## src/rtl/fb_pkg.sv

```systemverilog
// Shared widths, FSM encoding and MIG payload types for the framebuffer line writer.
package fb_pkg;

  localparam int unsigned FB_LINE_STRIDE_BYTES = 2048;
  localparam int unsigned MIG_BL_W             = 6;
  localparam int unsigned MIG_ADDR_W           = 30;
  localparam int unsigned LINE_ADDR_W          = 16;
  localparam int unsigned PIX_W                = 16;
  localparam int unsigned WORD_W               = 32;
  localparam int unsigned MASK_W               = 4;
  localparam int unsigned BE_W                 = 2;
  localparam int unsigned WORD_IDX_W           = $clog2(FB_LINE_STRIDE_BYTES) - 2;
  localparam int unsigned WORD_CNT_W           = 11;
  localparam int unsigned BURST_CNT_W          = 7;
  localparam int unsigned ST_W                 = 2;

  localparam logic [ST_W-1:0] ST_IDLE = 2'd0;
  localparam logic [ST_W-1:0] ST_FILL = 2'd1;
  localparam logic [ST_W-1:0] ST_CMD  = 2'd2;
  localparam logic [ST_W-1:0] ST_DONE = 2'd3;

  typedef struct packed {
    logic [MIG_BL_W-1:0]   bl;
    logic [MIG_ADDR_W-1:0] byte_addr;
  } mig_cmd_t;

  typedef struct packed {
    logic [MASK_W-1:0] mask;
    logic [WORD_W-1:0] data;
  } mig_wr_t;

  // Byte address of a 32-bit word inside a line; the line stride is fixed, never accumulated.
  function automatic logic [MIG_ADDR_W-1:0] line_byte_addr(
    input logic [LINE_ADDR_W-1:0] line,
    input logic [WORD_IDX_W-1:0]  word
  );
    return MIG_ADDR_W'({line, word, 2'b00});
  endfunction

endpackage

```

## src/rtl/fb_pix_pack16to32.sv

```systemverilog
// Packs accepted 16-bit pixels into {odd, even} 32-bit MIG write words.
// With FB_WRITE_MASK_EN defined, per-pixel byte enables become the registered write mask.
module fb_pix_pack16to32
  import fb_pkg::*;
(
  input  logic             clk,
  input  logic             rst_n,
  input  logic             en,
  input  logic             clear,
  input  logic             pix_valid,
  input  logic [PIX_W-1:0] pix_data,
`ifdef FB_WRITE_MASK_EN
  input  logic [BE_W-1:0]  pix_be,
`endif
  input  logic             wr_full,
  output logic             pix_ready_c,
  output logic             word_done_c,
  output logic             wr_en,
  output mig_wr_t          wr
);

  logic             phase;
  logic [PIX_W-1:0] lo_q;
  logic             accept;
  logic [MASK_W-1:0] mask_next;

  // The odd pixel is only refused when its word could not be pushed next cycle.
  assign pix_ready_c = en && !(phase && wr_full);
  assign accept      = pix_valid && pix_ready_c;
  assign word_done_c = accept && phase;

`ifdef FB_WRITE_MASK_EN
  logic [BE_W-1:0] be_lo_q;

  assign mask_next = ~{pix_be, be_lo_q};

  always_ff @(posedge clk or negedge rst_n) begin
    if (!rst_n) begin
      be_lo_q <= '0;
    end else if (accept && !phase) begin
      be_lo_q <= pix_be;
    end
  end
`else
  assign mask_next = '0;
`endif

  always_ff @(posedge clk or negedge rst_n) begin
    if (!rst_n) begin
      phase <= 1'b0;
      lo_q  <= '0;
      wr_en <= 1'b0;
      wr    <= '0;
    end else begin
      wr_en <= 1'b0;
      if (clear) begin
        phase <= 1'b0;
      end else if (accept) begin
        if (!phase) begin
          lo_q  <= pix_data;
          phase <= 1'b1;
        end else begin
          wr_en   <= 1'b1;
          wr.data <= {pix_data, lo_q};
          wr.mask <= mask_next;
          phase   <= 1'b0;
        end
      end
    end
  end

endmodule

```

## src/rtl/fb_line_writer.sv

```systemverilog
// Writes one display line of RGB565 pixels into DDR3 over MIG port c3_p2 in fixed bursts.
// Optional per-pixel byte masking is enabled by defining FB_WRITE_MASK_EN.
module fb_line_writer
  import fb_pkg::*;
#(
  parameter int unsigned BURST_WORDS = 16,
  parameter int unsigned LINE_PIXELS = 1024
) (
  input  logic                   sys_clk,
  input  logic                   sys_rst_n,
  input  logic                   line_req,
  input  logic [LINE_ADDR_W-1:0] line_addr,
  output logic                   line_ack,
  output logic                   busy,
  input  logic                   pix_valid,
  input  logic [PIX_W-1:0]       pix_data,
`ifdef FB_WRITE_MASK_EN
  input  logic [BE_W-1:0]        pix_be,
`endif
  output logic                   pix_ready,
  output logic                   c3_p2_cmd_en,
  input  logic                   c3_p2_cmd_full,
  output logic                   c3_p2_cmd_rw,
  output logic [MIG_BL_W-1:0]    c3_p2_cmd_bl,
  output logic [MIG_ADDR_W-1:0]  c3_p2_cmd_byte_addr,
  output logic                   c3_p2_wr_en,
  output logic [WORD_W-1:0]      c3_p2_wr_data,
  output logic [MASK_W-1:0]      c3_p2_wr_mask,
  input  logic                   c3_p2_wr_full
);

  localparam int unsigned LINE_WORDS = LINE_PIXELS / 2;

  if (BURST_WORDS < 1 || BURST_WORDS > 64 || LINE_PIXELS > 1024 || (LINE_PIXELS % 2) != 0 ||
      (LINE_WORDS % BURST_WORDS) != 0) begin : g_bad_param
    $error("fb_line_writer: unsupported BURST_WORDS/LINE_PIXELS combination");
  end

  logic [ST_W-1:0]        state, state_d;
  logic [LINE_ADDR_W-1:0] addr_q, addr_d;
  logic [WORD_CNT_W-1:0]  word_cnt, word_cnt_d;
  logic [BURST_CNT_W-1:0] burst_cnt, burst_cnt_d;
  mig_cmd_t               cmd_q, cmd_d;
  logic                   cmd_en_d;
  logic                   line_ack_d;
  logic                   clear;
  logic                   word_done_c;
  logic                   fill_en;
  logic [WORD_IDX_W-1:0]  base;
  mig_wr_t                wr;

  assign fill_en = (state == ST_FILL);
  // word_cnt already counts the burst being committed; only the low index bits form the address.
  assign base    = word_cnt[WORD_IDX_W-1:0] - WORD_IDX_W'(BURST_WORDS);

  fb_pix_pack16to32 u_pack (
    .clk         (sys_clk),
    .rst_n       (sys_rst_n),
    .en          (fill_en),
    .clear       (clear),
    .pix_valid   (pix_valid),
    .pix_data    (pix_data),
`ifdef FB_WRITE_MASK_EN
    .pix_be      (pix_be),
`endif
    .wr_full     (c3_p2_wr_full),
    .pix_ready_c (pix_ready),
    .word_done_c (word_done_c),
    .wr_en       (c3_p2_wr_en),
    .wr          (wr)
  );

  assign c3_p2_wr_data       = wr.data;
  assign c3_p2_wr_mask       = wr.mask;
  assign c3_p2_cmd_rw        = 1'b0;
  assign c3_p2_cmd_bl        = cmd_q.bl;
  assign c3_p2_cmd_byte_addr = cmd_q.byte_addr;

  always_ff @(posedge sys_clk or negedge sys_rst_n) begin
    if (!sys_rst_n) begin
      state        <= ST_IDLE;
      addr_q       <= '0;
      word_cnt     <= '0;
      burst_cnt    <= '0;
      cmd_q        <= '0;
      c3_p2_cmd_en <= 1'b0;
      line_ack     <= 1'b0;
      busy         <= 1'b0;
    end else begin
      state        <= state_d;
      addr_q       <= addr_d;
      word_cnt     <= word_cnt_d;
      burst_cnt    <= burst_cnt_d;
      cmd_q        <= cmd_d;
      c3_p2_cmd_en <= cmd_en_d;
      line_ack     <= line_ack_d;
      busy         <= (state_d != ST_IDLE);
    end
  end

  // Next-state and registered-output decode.
  always_comb begin
    state_d     = state;
    addr_d      = addr_q;
    word_cnt_d  = word_cnt;
    burst_cnt_d = burst_cnt;
    cmd_d       = cmd_q;
    cmd_en_d    = 1'b0;
    line_ack_d  = line_ack;
    clear       = 1'b0;
    case (state)
      ST_IDLE: begin
        if (line_req && !line_ack) begin
          state_d     = ST_FILL;
          addr_d      = line_addr;
          word_cnt_d  = '0;
          burst_cnt_d = '0;
          clear       = 1'b1;
        end
      end
      ST_FILL: begin
        if (word_done_c) begin
          word_cnt_d  = word_cnt + WORD_CNT_W'(1);
          burst_cnt_d = burst_cnt + BURST_CNT_W'(1);
          if (burst_cnt + BURST_CNT_W'(1) == BURST_CNT_W'(BURST_WORDS)) begin
            state_d = ST_CMD;
          end
        end
      end
      ST_CMD: begin
        // The last data word is pushed while in CMD, so the command always trails its data.
        if (!c3_p2_cmd_full) begin
          cmd_en_d        = 1'b1;
          cmd_d.bl        = MIG_BL_W'(BURST_WORDS - 1);
          cmd_d.byte_addr = line_byte_addr(addr_q, base);
          burst_cnt_d     = '0;
          if (word_cnt == WORD_CNT_W'(LINE_WORDS)) begin
            state_d    = ST_DONE;
            line_ack_d = 1'b1;
          end else begin
            state_d = ST_FILL;
          end
        end
      end
      ST_DONE: begin
        if (!line_req) begin
          line_ack_d = 1'b0;
          state_d    = ST_IDLE;
        end
      end
      default: begin
        state_d = ST_IDLE;
      end
    endcase
  end

endmodule

```

## config.mk

```make
export PLATFORM = ihp-sg13g2
export DESIGN_NAME = fb_line_writer
export DESIGN_NICKNAME = d
export VERILOG_FILES = /design/src/rtl/fb_pkg.sv /design/src/rtl/fb_pix_pack16to32.sv /design/src/rtl/fb_line_writer.sv
export SDC_FILE = /design/constraint.sdc
export NUM_CORES = 1
export LEC_CHECK = 0
export ABC_AREA = 1
export BUFFER_PORTS_ARGS = -buffer_cell sg13g2_buf_1
export CORE_ASPECT_RATIO = 1.1
export CORE_MARGIN = 18
export CORE_UTILIZATION = 29
export DETAILED_ROUTE_END_ITERATION = 6
export HOLD_SLACK_MARGIN = 0.15
export PLACE_DENSITY = 0.47
export SLEW_MARGIN = 30
export SYNTH_ARGS = -nofsm -noshare
export SYNTH_HDL_FRONTEND = slang
export SYNTH_SLANG_ARGS = --single-unit
```

## constraint.sdc

```tcl
create_clock -name sys_clk -period 2.07 [get_ports sys_clk]
set_input_delay 0.1035 -clock sys_clk [delete_from_list [all_inputs] [get_ports sys_clk]]
set_output_delay 0.1035 -clock sys_clk [all_outputs]
set_load 0.02 [all_outputs]
```

==> reports/qor.yml, run 1 <==
crit_path_start_kind: "flop"
drive_gt1_share_pct: 9.27
cts_htree_levels: 5
cts_tree: "built"
numCtsBuffers: 49
first_global_vias: 3816
initial_utilization_pct: 29.8
muxShareOfSynthArea_pct: 15.8
crit_arrival_ns: 1.78
gr-usage-metal2_pct: 12.6
netlist_area_mm2: 0.00871
cts_setup_buffers: 0
grt_max_degree: 17
hold_viol: 0
drc: 0
powerDensity_mw_per_mm2: 735
cp_slowest_cell: "dfrbpq_1"
syn_inst: 399
period_share_pct: 74.3
stdcell_count: 626
hp-class: "reg2reg"
fmax_mhz: 651
syn_area_per_cell_um2: 21.8
wl_metal3_um: 7310
yosysSeqAreaShare_pct: 64.7
grt_usage_pct: 5.18
synthXorXnorAreaFrac_pct: 0.167
p_leak_nw: 1180
drt-metal2-wl_um: 9230
globalplace.congestion: 0.495
post_cts_resized: 0
io_buffer_count: 103
finalMaxSlewViolations: 0
final_common_cell: "buf_1"
vias: 3437
clk_latency_ns: 0.36
worst_ir_drop_vdd_mv: 9.09
rrSetupSlack_ns: 0.53
fin_area_mm2: 0.0118
rsz0062_at_grt: "no"
final.min_clock_period_ns: 1.54
antenna_left: 0
setup_viol: 0
slew-limit-headroom_pct: 82.0
fp.dieH_um: 218
gr-total-overflow: 0
dp_hpwl_um: 12400
violations: "max-fanout violations"
root_buffer: "buf_8"
ys_types: 25
run_status: "finished, violations left"
nets: 653
cpPeakStageDelay_ns: 0.26
synth_comb_area_leader: "multiplexers"
nWellTaps: 0
metal3_usage_pct: 8.39
ys_ff_latch: 115
drtPass1Iterations: 4
grt.busiest_layer: "Metal2"
dpl.cell_count: 527
critPathCaptureType: "flop"
drt-total-wl_um: 16700
rows: 47
clockBufferDepth: 3
grt_antenna_before_repair: 0
synth_simple_gate_area_share_pct: 9.95
fin_tns_setup_ns: 0
synth_warnings: 1
die_w_um: 201
utilization_pct: 40.2
clkSinkCount: 115
crit_top_cell: "buf_1"
crit_fanout: 8
io_pins: 116
dieArea_mm2: 0.0438
tightest_slew_ns: 0.452
grtUsagemetal4_pct: 0.0586
avgRoutedWirePerCell_um: 26.6
skew_ns: 0.0112
core_mm2: 0.0292
drv_cap: 0
required_ns: 2.31
placed_area_mm2: 0.00957
crit_type: "reg2reg"
post-place-ws_ns: 0.472
timing.final.ws_setup_ns: 0.533
drv_fanout: 1
antenna_cells: 0
drtIter0Drc: 90
hold_buffers: 37
grt_pass1_wl_um: 26100
cts.clk_slew.worst_paths_ns: 0.03
syn_to_final_growth_pct: 34.9
via_per_inst: 5.49
path_cells: "inv_2 -> nor2_2 -> nand4_1 -> buf_1 -> buf_1 -> buf_1 -> mux2_1"
synth_compound_area_share_pct: 4.41
layout_common_cells: "buf_1, dfrbpq_1, mux2_1, nand2_1, inv_1"
wl_metal4_um: 139
## kinds of logic (layout without fill, tap and decap cells)
kind of cell           Yosys count  count (layout)
other                            1              12
AO/OA/AOI/OAI                   41              41
flip-flops                     115             115
AND/OR/NAND/NOR                110             110
multiplexers                    76              76
XOR/XNOR                         1               1
buffers and inverters           55             271
## cell usage after synthesis
library cell | instances | area share, %
a21o_1 | 1 | 0.15
a21oi_1 | 19 | 2.0
a21oi_2 | 1 | 0.17
a22oi_1 | 2 | 0.25
buf_1 | 20 | 1.7
buf_2 | 1 | 0.10
buf_4 | 3 | 0.50
buf_8 | 3 | 0.81
dfrbpq_1 | 115 | 65
inv_1 | 25 | 1.6
inv_2 | 3 | 0.25
mux2_1 | 76 | 16
nand2_1 | 58 | 4.8
nand2_2 | 1 | 0.12
nand2b_1 | 7 | 0.73
nand3_1 | 9 | 0.94
nand3b_1 | 1 | 0.15
nand4_1 | 3 | 0.37
nor2_1 | 21 | 1.7
nor2_2 | 1 | 0.12
nor2b_1 | 4 | 0.42
nor3_1 | 5 | 0.52
o21ai_1 | 18 | 1.9
tielo | 1 | 0.083
xnor2_1 | 1 | 0.17
## layout make-up
cell class | count | area (um2)
Sequential cell | 115 | 5630
Multi-Input combinational cell | 228 | 2650
Inverter | 28 | 158
Clock inverter | 13 | 70.8
Fill cell | 1767 | 17500
Clock buffer | 49 | 1500
Tie cell | 12 | 87.1
Timing Repair Buffer | 181 | 1650
## registers in the layout (all words and copies together) (netlist names), 2 cells and up
name                 cells
c3_p2_cmd_byte_addr     25
u_pack.lo_q             16
addr_q                  16
u_pack.wr               32
state                    2
burst_cnt                7
word_cnt                11
## worst max-delay path, delay by kind of cell (launching register included)
kind,cells,cell delay [ns]
buf+inv,4,0.61
mux,1,0.18
simple gates,2,0.36
flops,1,0.26
## layer usage
| layer | up-vias | share of wire, % |
|---|---|---|
| Metal1 | 1847 | - |
| Metal2 | 1570 | 55 |
| Metal3 | 20 | 44 |
| Metal4 | 0 | 0.83 |
| Metal5 | - | 0 |
## power by group
part           total, mW  switching (mW)  internal, mW
logic               1.23           0.636         0.593
registers           4.21           0.253          3.96
clock network       3.20           0.894          2.30
total               8.64            1.78          6.85
## metrics by stage
| step | hold slack, ns | power, mW |
|---|---|---|
| after detailed placement | 0.283 | 5.45 |
| after global routing | 0.270 | 9.01 |
| after CTS | 0.282 | 8.72 |
| final | 0.286 | 8.64 |
| after global placement | 0.279 | 5.43 |
| after floorplan | 0.201 | 5.03 |
## worst paths after layout
| path | cells after the start | to | startpoint |
|---|---|---|---|
| setup / recovery | 7 | u_pack.wr[21] | state[0] |
| hold / removal | 2 | c3_p2_cmd_byte_addr[6] | c3_p2_cmd_byte_addr[6] |
| setup reg to reg | 7 | u_pack.wr[21] | state[0] |
| max in group asynchronous | 5 | addr_q[10] | sys_rst_n |
| min in group asynchronous | 2 | burst_cnt[1] | sys_rst_n |
| hold reg to reg | 2 | c3_p2_cmd_byte_addr[6] | c3_p2_cmd_byte_addr[6] |
Power figures use the tool's default switching activity.
==> run 2, diff against run 1 <==
- ABC_AREA: 1 -> 0
- PLACE_DENSITY: 0.47 -> 0.46
- clock period: 2.07 -> 1.6 ns (I/O delays scaled with it)
==> reports/qor.yml, run 2 <==
run_status: "finished, violations left"  # unchanged
violations: "max-fanout violations"  # unchanged
drt-total-wl_um: 17300  # was 16700 um
antenna_left: 0  # unchanged
tightest_slew_ns: 0.324  # was 0.452 ns
drv_fanout: 1  # unchanged
initial_utilization_pct: 29.3  # was 29.8%
period_share_pct: 77.9  # was 74.3%
gr-total-overflow: 0  # unchanged
hold_viol: 0  # unchanged
timing.final.ws_setup_ns: 0.354  # was 0.533 ns
synth.top_cell.area_share_pct: 64.0  # was 64.7%
synth_top_area_cell: "dfrbpq_1"  # unchanged
rsz0062_at_grt: "no"  # unchanged
worstHoldStart: "line_addr[13]"  # was c3_p2_cmd_byte_addr[6]
holdPathEnd: "addr_q[13]"  # was c3_p2_cmd_byte_addr[6]
crit_arrival_ns: 1.49  # was 1.78 ns
first_global_vias: 3910  # was 3816
dieArea_mm2: 0.0442  # was 0.0438 mm2
final.min_clock_period_ns: 1.25  # was 1.54 ns
placed_area_mm2: 0.00967  # was 0.00957 mm2
core_mm2: 0.0300  # was 0.0292 mm2
layout_common_cells: "buf_1, dfrbpq_1, mux2_1, dlygate4sd3_1, buf_8"  # was buf_1, dfrbpq_1, mux2_1, nand2_1, inv_1
dominantRegCellSynth: "dfrbpq_1"  # unchanged
reg2reg_from: "state[0]"  # unchanged
fin_area_mm2: 0.0119  # was 0.0118 mm2
nWellTaps: 0  # unchanged
reg2reg_to: "u_pack.wr[1]"  # was u_pack.wr[21]
crit_type: "reg2reg"  # unchanged
yosys-top-cells-area: "dfrbpq_1, mux2_1, o21ai_1"  # was dfrbpq_1, mux2_1, nand2_1
clockBufferDepth: 3  # unchanged
post-place-ws_ns: 0.332  # was 0.472 ns
io_pins: 116  # unchanged
clk_latency_ns: 0.37  # was 0.36 ns
slew-limit-headroom_pct: 87.1  # was 82.0%
fin_tns_setup_ns: 0  # unchanged
cts_tree: "built"  # unchanged
crit_path_start_kind: "flop"  # unchanged
largest-register: "u_pack.wr"  # unchanged
hold_slack_ns: 0.263  # was 0.286 ns
drc: 0  # unchanged
via_per_inst: 5.72  # was 5.49
grt_antenna_before_repair: 0  # unchanged
syn_area_per_cell_um2: 23.9  # was 21.8 um2
grt_max_degree: 17  # unchanged
hold_path_depth: 3  # was 2
avgRoutedWirePerCell_um: 29.0  # was 26.6 um
die_w_um: 202  # was 201 um
antenna_cells: 0  # unchanged
globalplace.congestion: 0.532  # was 0.495
required_ns: 1.85  # was 2.31 ns
clkSinkCount: 115  # unchanged
fmax_mhz: 802  # was 651 MHz
grt_usage_pct: 5.46  # was 5.18%
drtIter0Drc: 79  # was 90
vias: 3414  # was 3437
critPathCaptureType: "flop"  # unchanged
largest_reg_flops: 32  # unchanged
fill_cells: 1810  # was 1767
powerDensity_mw_per_mm2: 821  # was 735 mW/mm2
synth_most_common_cell: "dfrbpq_1"  # unchanged
nets: 624  # was 653
p_leak_nw: 1230  # was 1180 nW
netlist_area_mm2: 0.00880  # was 0.00871 mm2
dp_hpwl_um: 13000  # was 12400 um
drtPass1Iterations: 4  # unchanged
ys_ff_latch: 115  # unchanged
synth_warnings: 1  # unchanged
syn_to_final_growth_pct: 34.8  # was 34.9%
syn_inst: 369  # was 399
io_buffer_count: 103  # unchanged
fp.dieH_um: 219  # was 218 um
cts.clk_slew.worst_paths_ns: 0.02  # was 0.03 ns
worst_ir_drop_vdd_mv: 11.1  # was 9.09 mV
final_common_cell: "buf_1"  # unchanged
drv_cap: 0  # unchanged
p_total_mw: 9.74  # was 8.64 mW
worstRegToRegCells: 5  # was 7
synthTopCellsByCount: "dfrbpq_1, mux2_1, buf_1, o21ai_1, nand2_1"  # was dfrbpq_1, mux2_1, nand2_1, inv_1, nor2_1
drive_gt1_share_pct: 9.72  # was 9.27%
numCtsBuffers: 49  # unchanged
root_buffer: "buf_8"  # unchanged
cts_htree_levels: 5  # unchanged
hp-class: "in2reg"  # was reg2reg
rows: 48  # was 47
ys_types: 30  # was 25
skew_ns: 0.00839  # was 0.0112 ns
post_cts_resized: 0  # unchanged
grt_pass1_wl_um: 27300  # was 26100 um
crit_fanout: 8  # unchanged
finalMaxSlewViolations: 0  # unchanged
rrSetupSlack_ns: 0.35  # was 0.53 ns
setup_viol: 0  # unchanged
yosysSeqAreaShare_pct: 64.0  # was 64.7%
## run 2: per-layer routing
| metal | part of all wire, % | wire length, um | vias up | global-route usage [%] |
|---|---|---|---|---|
| Metal4 | 0.34 | 59 | 2 | 0 |
| Metal3 | 50 | 8590 | 21 | 9.56 |
| Metal1 | - | - | 1813 | - |
| Metal2 | 50 | 8640 | 1578 | 12.6 |
| Metal5 | 0.098 | 17 | - | 0 |
## run 2: how the worst max path moves through the flow
stage / cells past startpoint / end / start
floorplan: 6 / u_pack.lo_q[5] / state[1]
global placement: 5 / c3_p2_cmd_byte_addr[14] / state[0]
detailed placement: 5 / u_pack.wr[1] / state[0]
CTS: 5 / u_pack.wr[4] / state[1]
global route: 5 / u_pack.wr[31] / state[0]
finish: 5 / u_pack.wr[1] / state[0]
## run 2: worst max-delay path: stages, from the launching register on
cell and delay [ns]:
dfrbpq_1 0.20, nand3b_1 0.20, or2_1 0.26, inv_4 0.07, buf_1 0.20, mux2_1 0.20
## run 2: repair_timing
item	4_1_cts	5_1_grt
hold buffers	38	0
hold endpoints to repair	60	0
setup buffers	0	0
## run 2: through the flow
step | std cells | util, %
5_1_grt | 597 | 39.5
2_1_floorplan | 380 | -
6_report | 597 | 39.5
4_1_cts | 597 | 39.5
3_5_place_dp | 497 | 32.2
3_3_place_gp | 497 | 32.2
## run 2: logic make-up after synthesis
group                  synth area share, %
AO/OA/AOI/OAI                         3.96
AND/OR/NAND/NOR                       8.04
multiplexers                          18.3
other                               0.0825
XOR/XNOR                              1.32
buffers and inverters                 4.25
flip-flops                            64.0
## run 2: where the power goes
part           internal [mW]  total [mW]  switching, mW
clock network           2.98        4.13           1.15
logic                  0.440       0.902          0.462
registers               4.50        4.71          0.204
## run 2: layout make-up
cell class / instances / area [um2] / area share (%)
Tie cell: 12 / 87.1 / 0.734
Clock buffer: 49 / 1500 / 12.7
Inverter: 11 / 65.3 / 0.551
Sequential cell: 115 / 5630 / 47.5
Multi-Input combinational cell: 209 / 2790 / 23.5
Timing Repair Buffer: 188 / 1720 / 14.5
Clock inverter: 13 / 70.8 / 0.596
==> run 3, diff against run 2 <==
- clock period: 1.6 -> 1.28 ns (I/O delays scaled with it)
==> reports/qor.yml, run 3 (synthesis results as in run 2) <==
finalMaxSlewViolations: 0  # unchanged
nWellTaps: 0  # unchanged
clkSinkCount: 115  # unchanged
crit_fanout: 8  # unchanged
grt_antenna_before_repair: 0  # unchanged
crit_type: "reg2reg"  # unchanged
grt_pass1_wl_um: 26100  # was 27300 um
layout_common_cells: "buf_1, dfrbpq_1, mux2_1, buf_8, dlygate4sd3_1"  # was buf_1, dfrbpq_1, mux2_1, dlygate4sd3_1, buf_8
antenna_cells: 0  # unchanged
slew-limit-headroom_pct: 87.6  # was 87.1%
rows: 48  # unchanged
setup_viol: 0  # unchanged
drv_cap: 0  # unchanged
period_share_pct: 89.7  # was 77.9%
io_buffer_count: 103  # unchanged
worstHoldStart: "pix_valid"  # was line_addr[13]
reg2reg_to: "burst_cnt[2]"  # was u_pack.wr[1]
critPathCaptureType: "flop"  # unchanged
io_pins: 116  # unchanged
largest-register: "u_pack.wr"  # unchanged
p_leak_nw: 1230  # about the same
drt-total-wl_um: 17100  # was 17300 um
required_ns: 1.52  # was 1.85 ns
run_status: "finished, violations left"  # unchanged
dp_hpwl_um: 12400  # was 13000 um
startpoint: "state[1]"  # was state[0]
first_global_vias: 3825  # was 3910
powerDensity_mw_per_mm2: 1020  # was 821 mW/mm2
drtIter0Drc: 116  # was 79
numCtsBuffers: 49  # unchanged
die_w_um: 202  # unchanged
avgRoutedWirePerCell_um: 28.4  # was 29.0 um
syn_to_final_growth_pct: 35.9  # was 34.8%
core_mm2: 0.0300  # unchanged
dieArea_mm2: 0.0442  # unchanged
initial_utilization_pct: 29.3  # unchanged
fmax_mhz: 871  # was 802 MHz
cts_tree: "built"  # unchanged
globalplace.congestion: 0.538  # was 0.532
setup.worst_path.end: "burst_cnt[2]"  # was u_pack.wr[1]
antenna_left: 0  # unchanged
hp-class: "in2reg"  # unchanged
final_common_cell: "buf_1"  # unchanged
drive_gt1_share_pct: 12.8  # was 9.72%
hold_viol: 0  # unchanged
clk_latency_ns: 0.37  # about the same
vias: 3436  # was 3414
clockBufferDepth: 3  # unchanged
grt_max_degree: 17  # unchanged
drv_fanout: 1  # unchanged
cts.clk_slew.worst_paths_ns: 0.02  # about the same
drc: 0  # unchanged
reg2reg_from: "state[1]"  # was state[0]
fp.dieH_um: 219  # unchanged
crit_arrival_ns: 1.39  # was 1.49 ns
via_per_inst: 5.71  # was 5.72
fin_tns_setup_ns: 0  # unchanged
utilization_pct: 39.8  # was 39.5%
drtPass1Iterations: 4  # unchanged
rsz0062_at_grt: "no"  # unchanged
rrSetupSlack_ns: 0.13  # was 0.35 ns
final.min_clock_period_ns: 1.15  # was 1.25 ns
largest_reg_flops: 32  # unchanged
p_total_mw: 12.2  # was 9.74 mW
crit_path_start_kind: "flop"  # unchanged
tightest_slew_ns: 0.312  # was 0.324 ns
gr-total-overflow: 0  # unchanged
worstRegToRegCells: 6  # was 5
cts_htree_levels: 5  # unchanged
violations: "max-fanout violations"  # unchanged
nets: 629  # was 624
root_buffer: "buf_8"  # unchanged
worst_ir_drop_vdd_mv: 7.31  # was 11.1 mV
skew_ns: 0.00510  # was 0.00839 ns
grt_usage_pct: 5.27  # was 5.46%
==> run 3: area by class of cell <==
type	count	area, um2
Tie cell	12	87.1
Sequential cell	115	5630
Clock buffer	49	1500
Timing Repair Buffer	193	1810
Clock inverter	13	70.8
Fill cell	1777	18100
Inverter	11	65.3
Multi-Input combinational cell	209	2790
==> run 3: worst min-delay path by stage <==
stage | endpoint | slack (ns) | depth (start not counted)
after floorplan | addr_q[0] | 0.16 | 0
after global placement | addr_q[7] | 0.26 | 2
after detailed placement | addr_q[6] | 0.26 | 2
after CTS | burst_cnt[4] | 0.15 | 6
after global routing | burst_cnt[5] | 0.17 | 5
final | word_cnt[0] | 0.16 | 4
==> run 3: what timing repair did <==
item	in CTS	in global routing
setup endpoints to repair	1	1
setup buffers	1	0
gates resized for setup	0	3
endpoints found under the hold margin	59	0
hold buffers	35	0
==> run 3: metal layers <==
layer   global-route usage (%)  wire, um  up-vias
Metal2                    12.0      8450     1574
Metal5                       0         0        -
Metal4                  0.0810       167        0
Metal1                       -         -     1825
Metal3                    9.28      8450       37
==> run 3: where the power goes <==
group,internal (mW),switching [mW]
sequential,5.63,0.251
combinational,0.562,0.566
clock,3.73,1.46
total,9.92,2.27
==> run 3: through the flow <==
step	setup WS, ns	instances	hold slack (ns)	area [um2]
after floorplan	0.187	380	0.158	8880
after global placement	0.142	504	0.260	9800
after detailed placement	0.125	504	0.256	9800
after CTS	0.0120	602	0.153	12000
after global routing	0.0123	602	0.169	12000
final	0.131	602	0.156	12000
==> run 3: worst max-delay path, cell delays in order, from the launching register on <==
cell	delay [ns]
dfrbpq_1	0.17
nand3b_1	0.13
buf_1	0.14
buf_1	0.18
nor3_1	0.19
o21ai_1	0.09
mux2_1	0.13
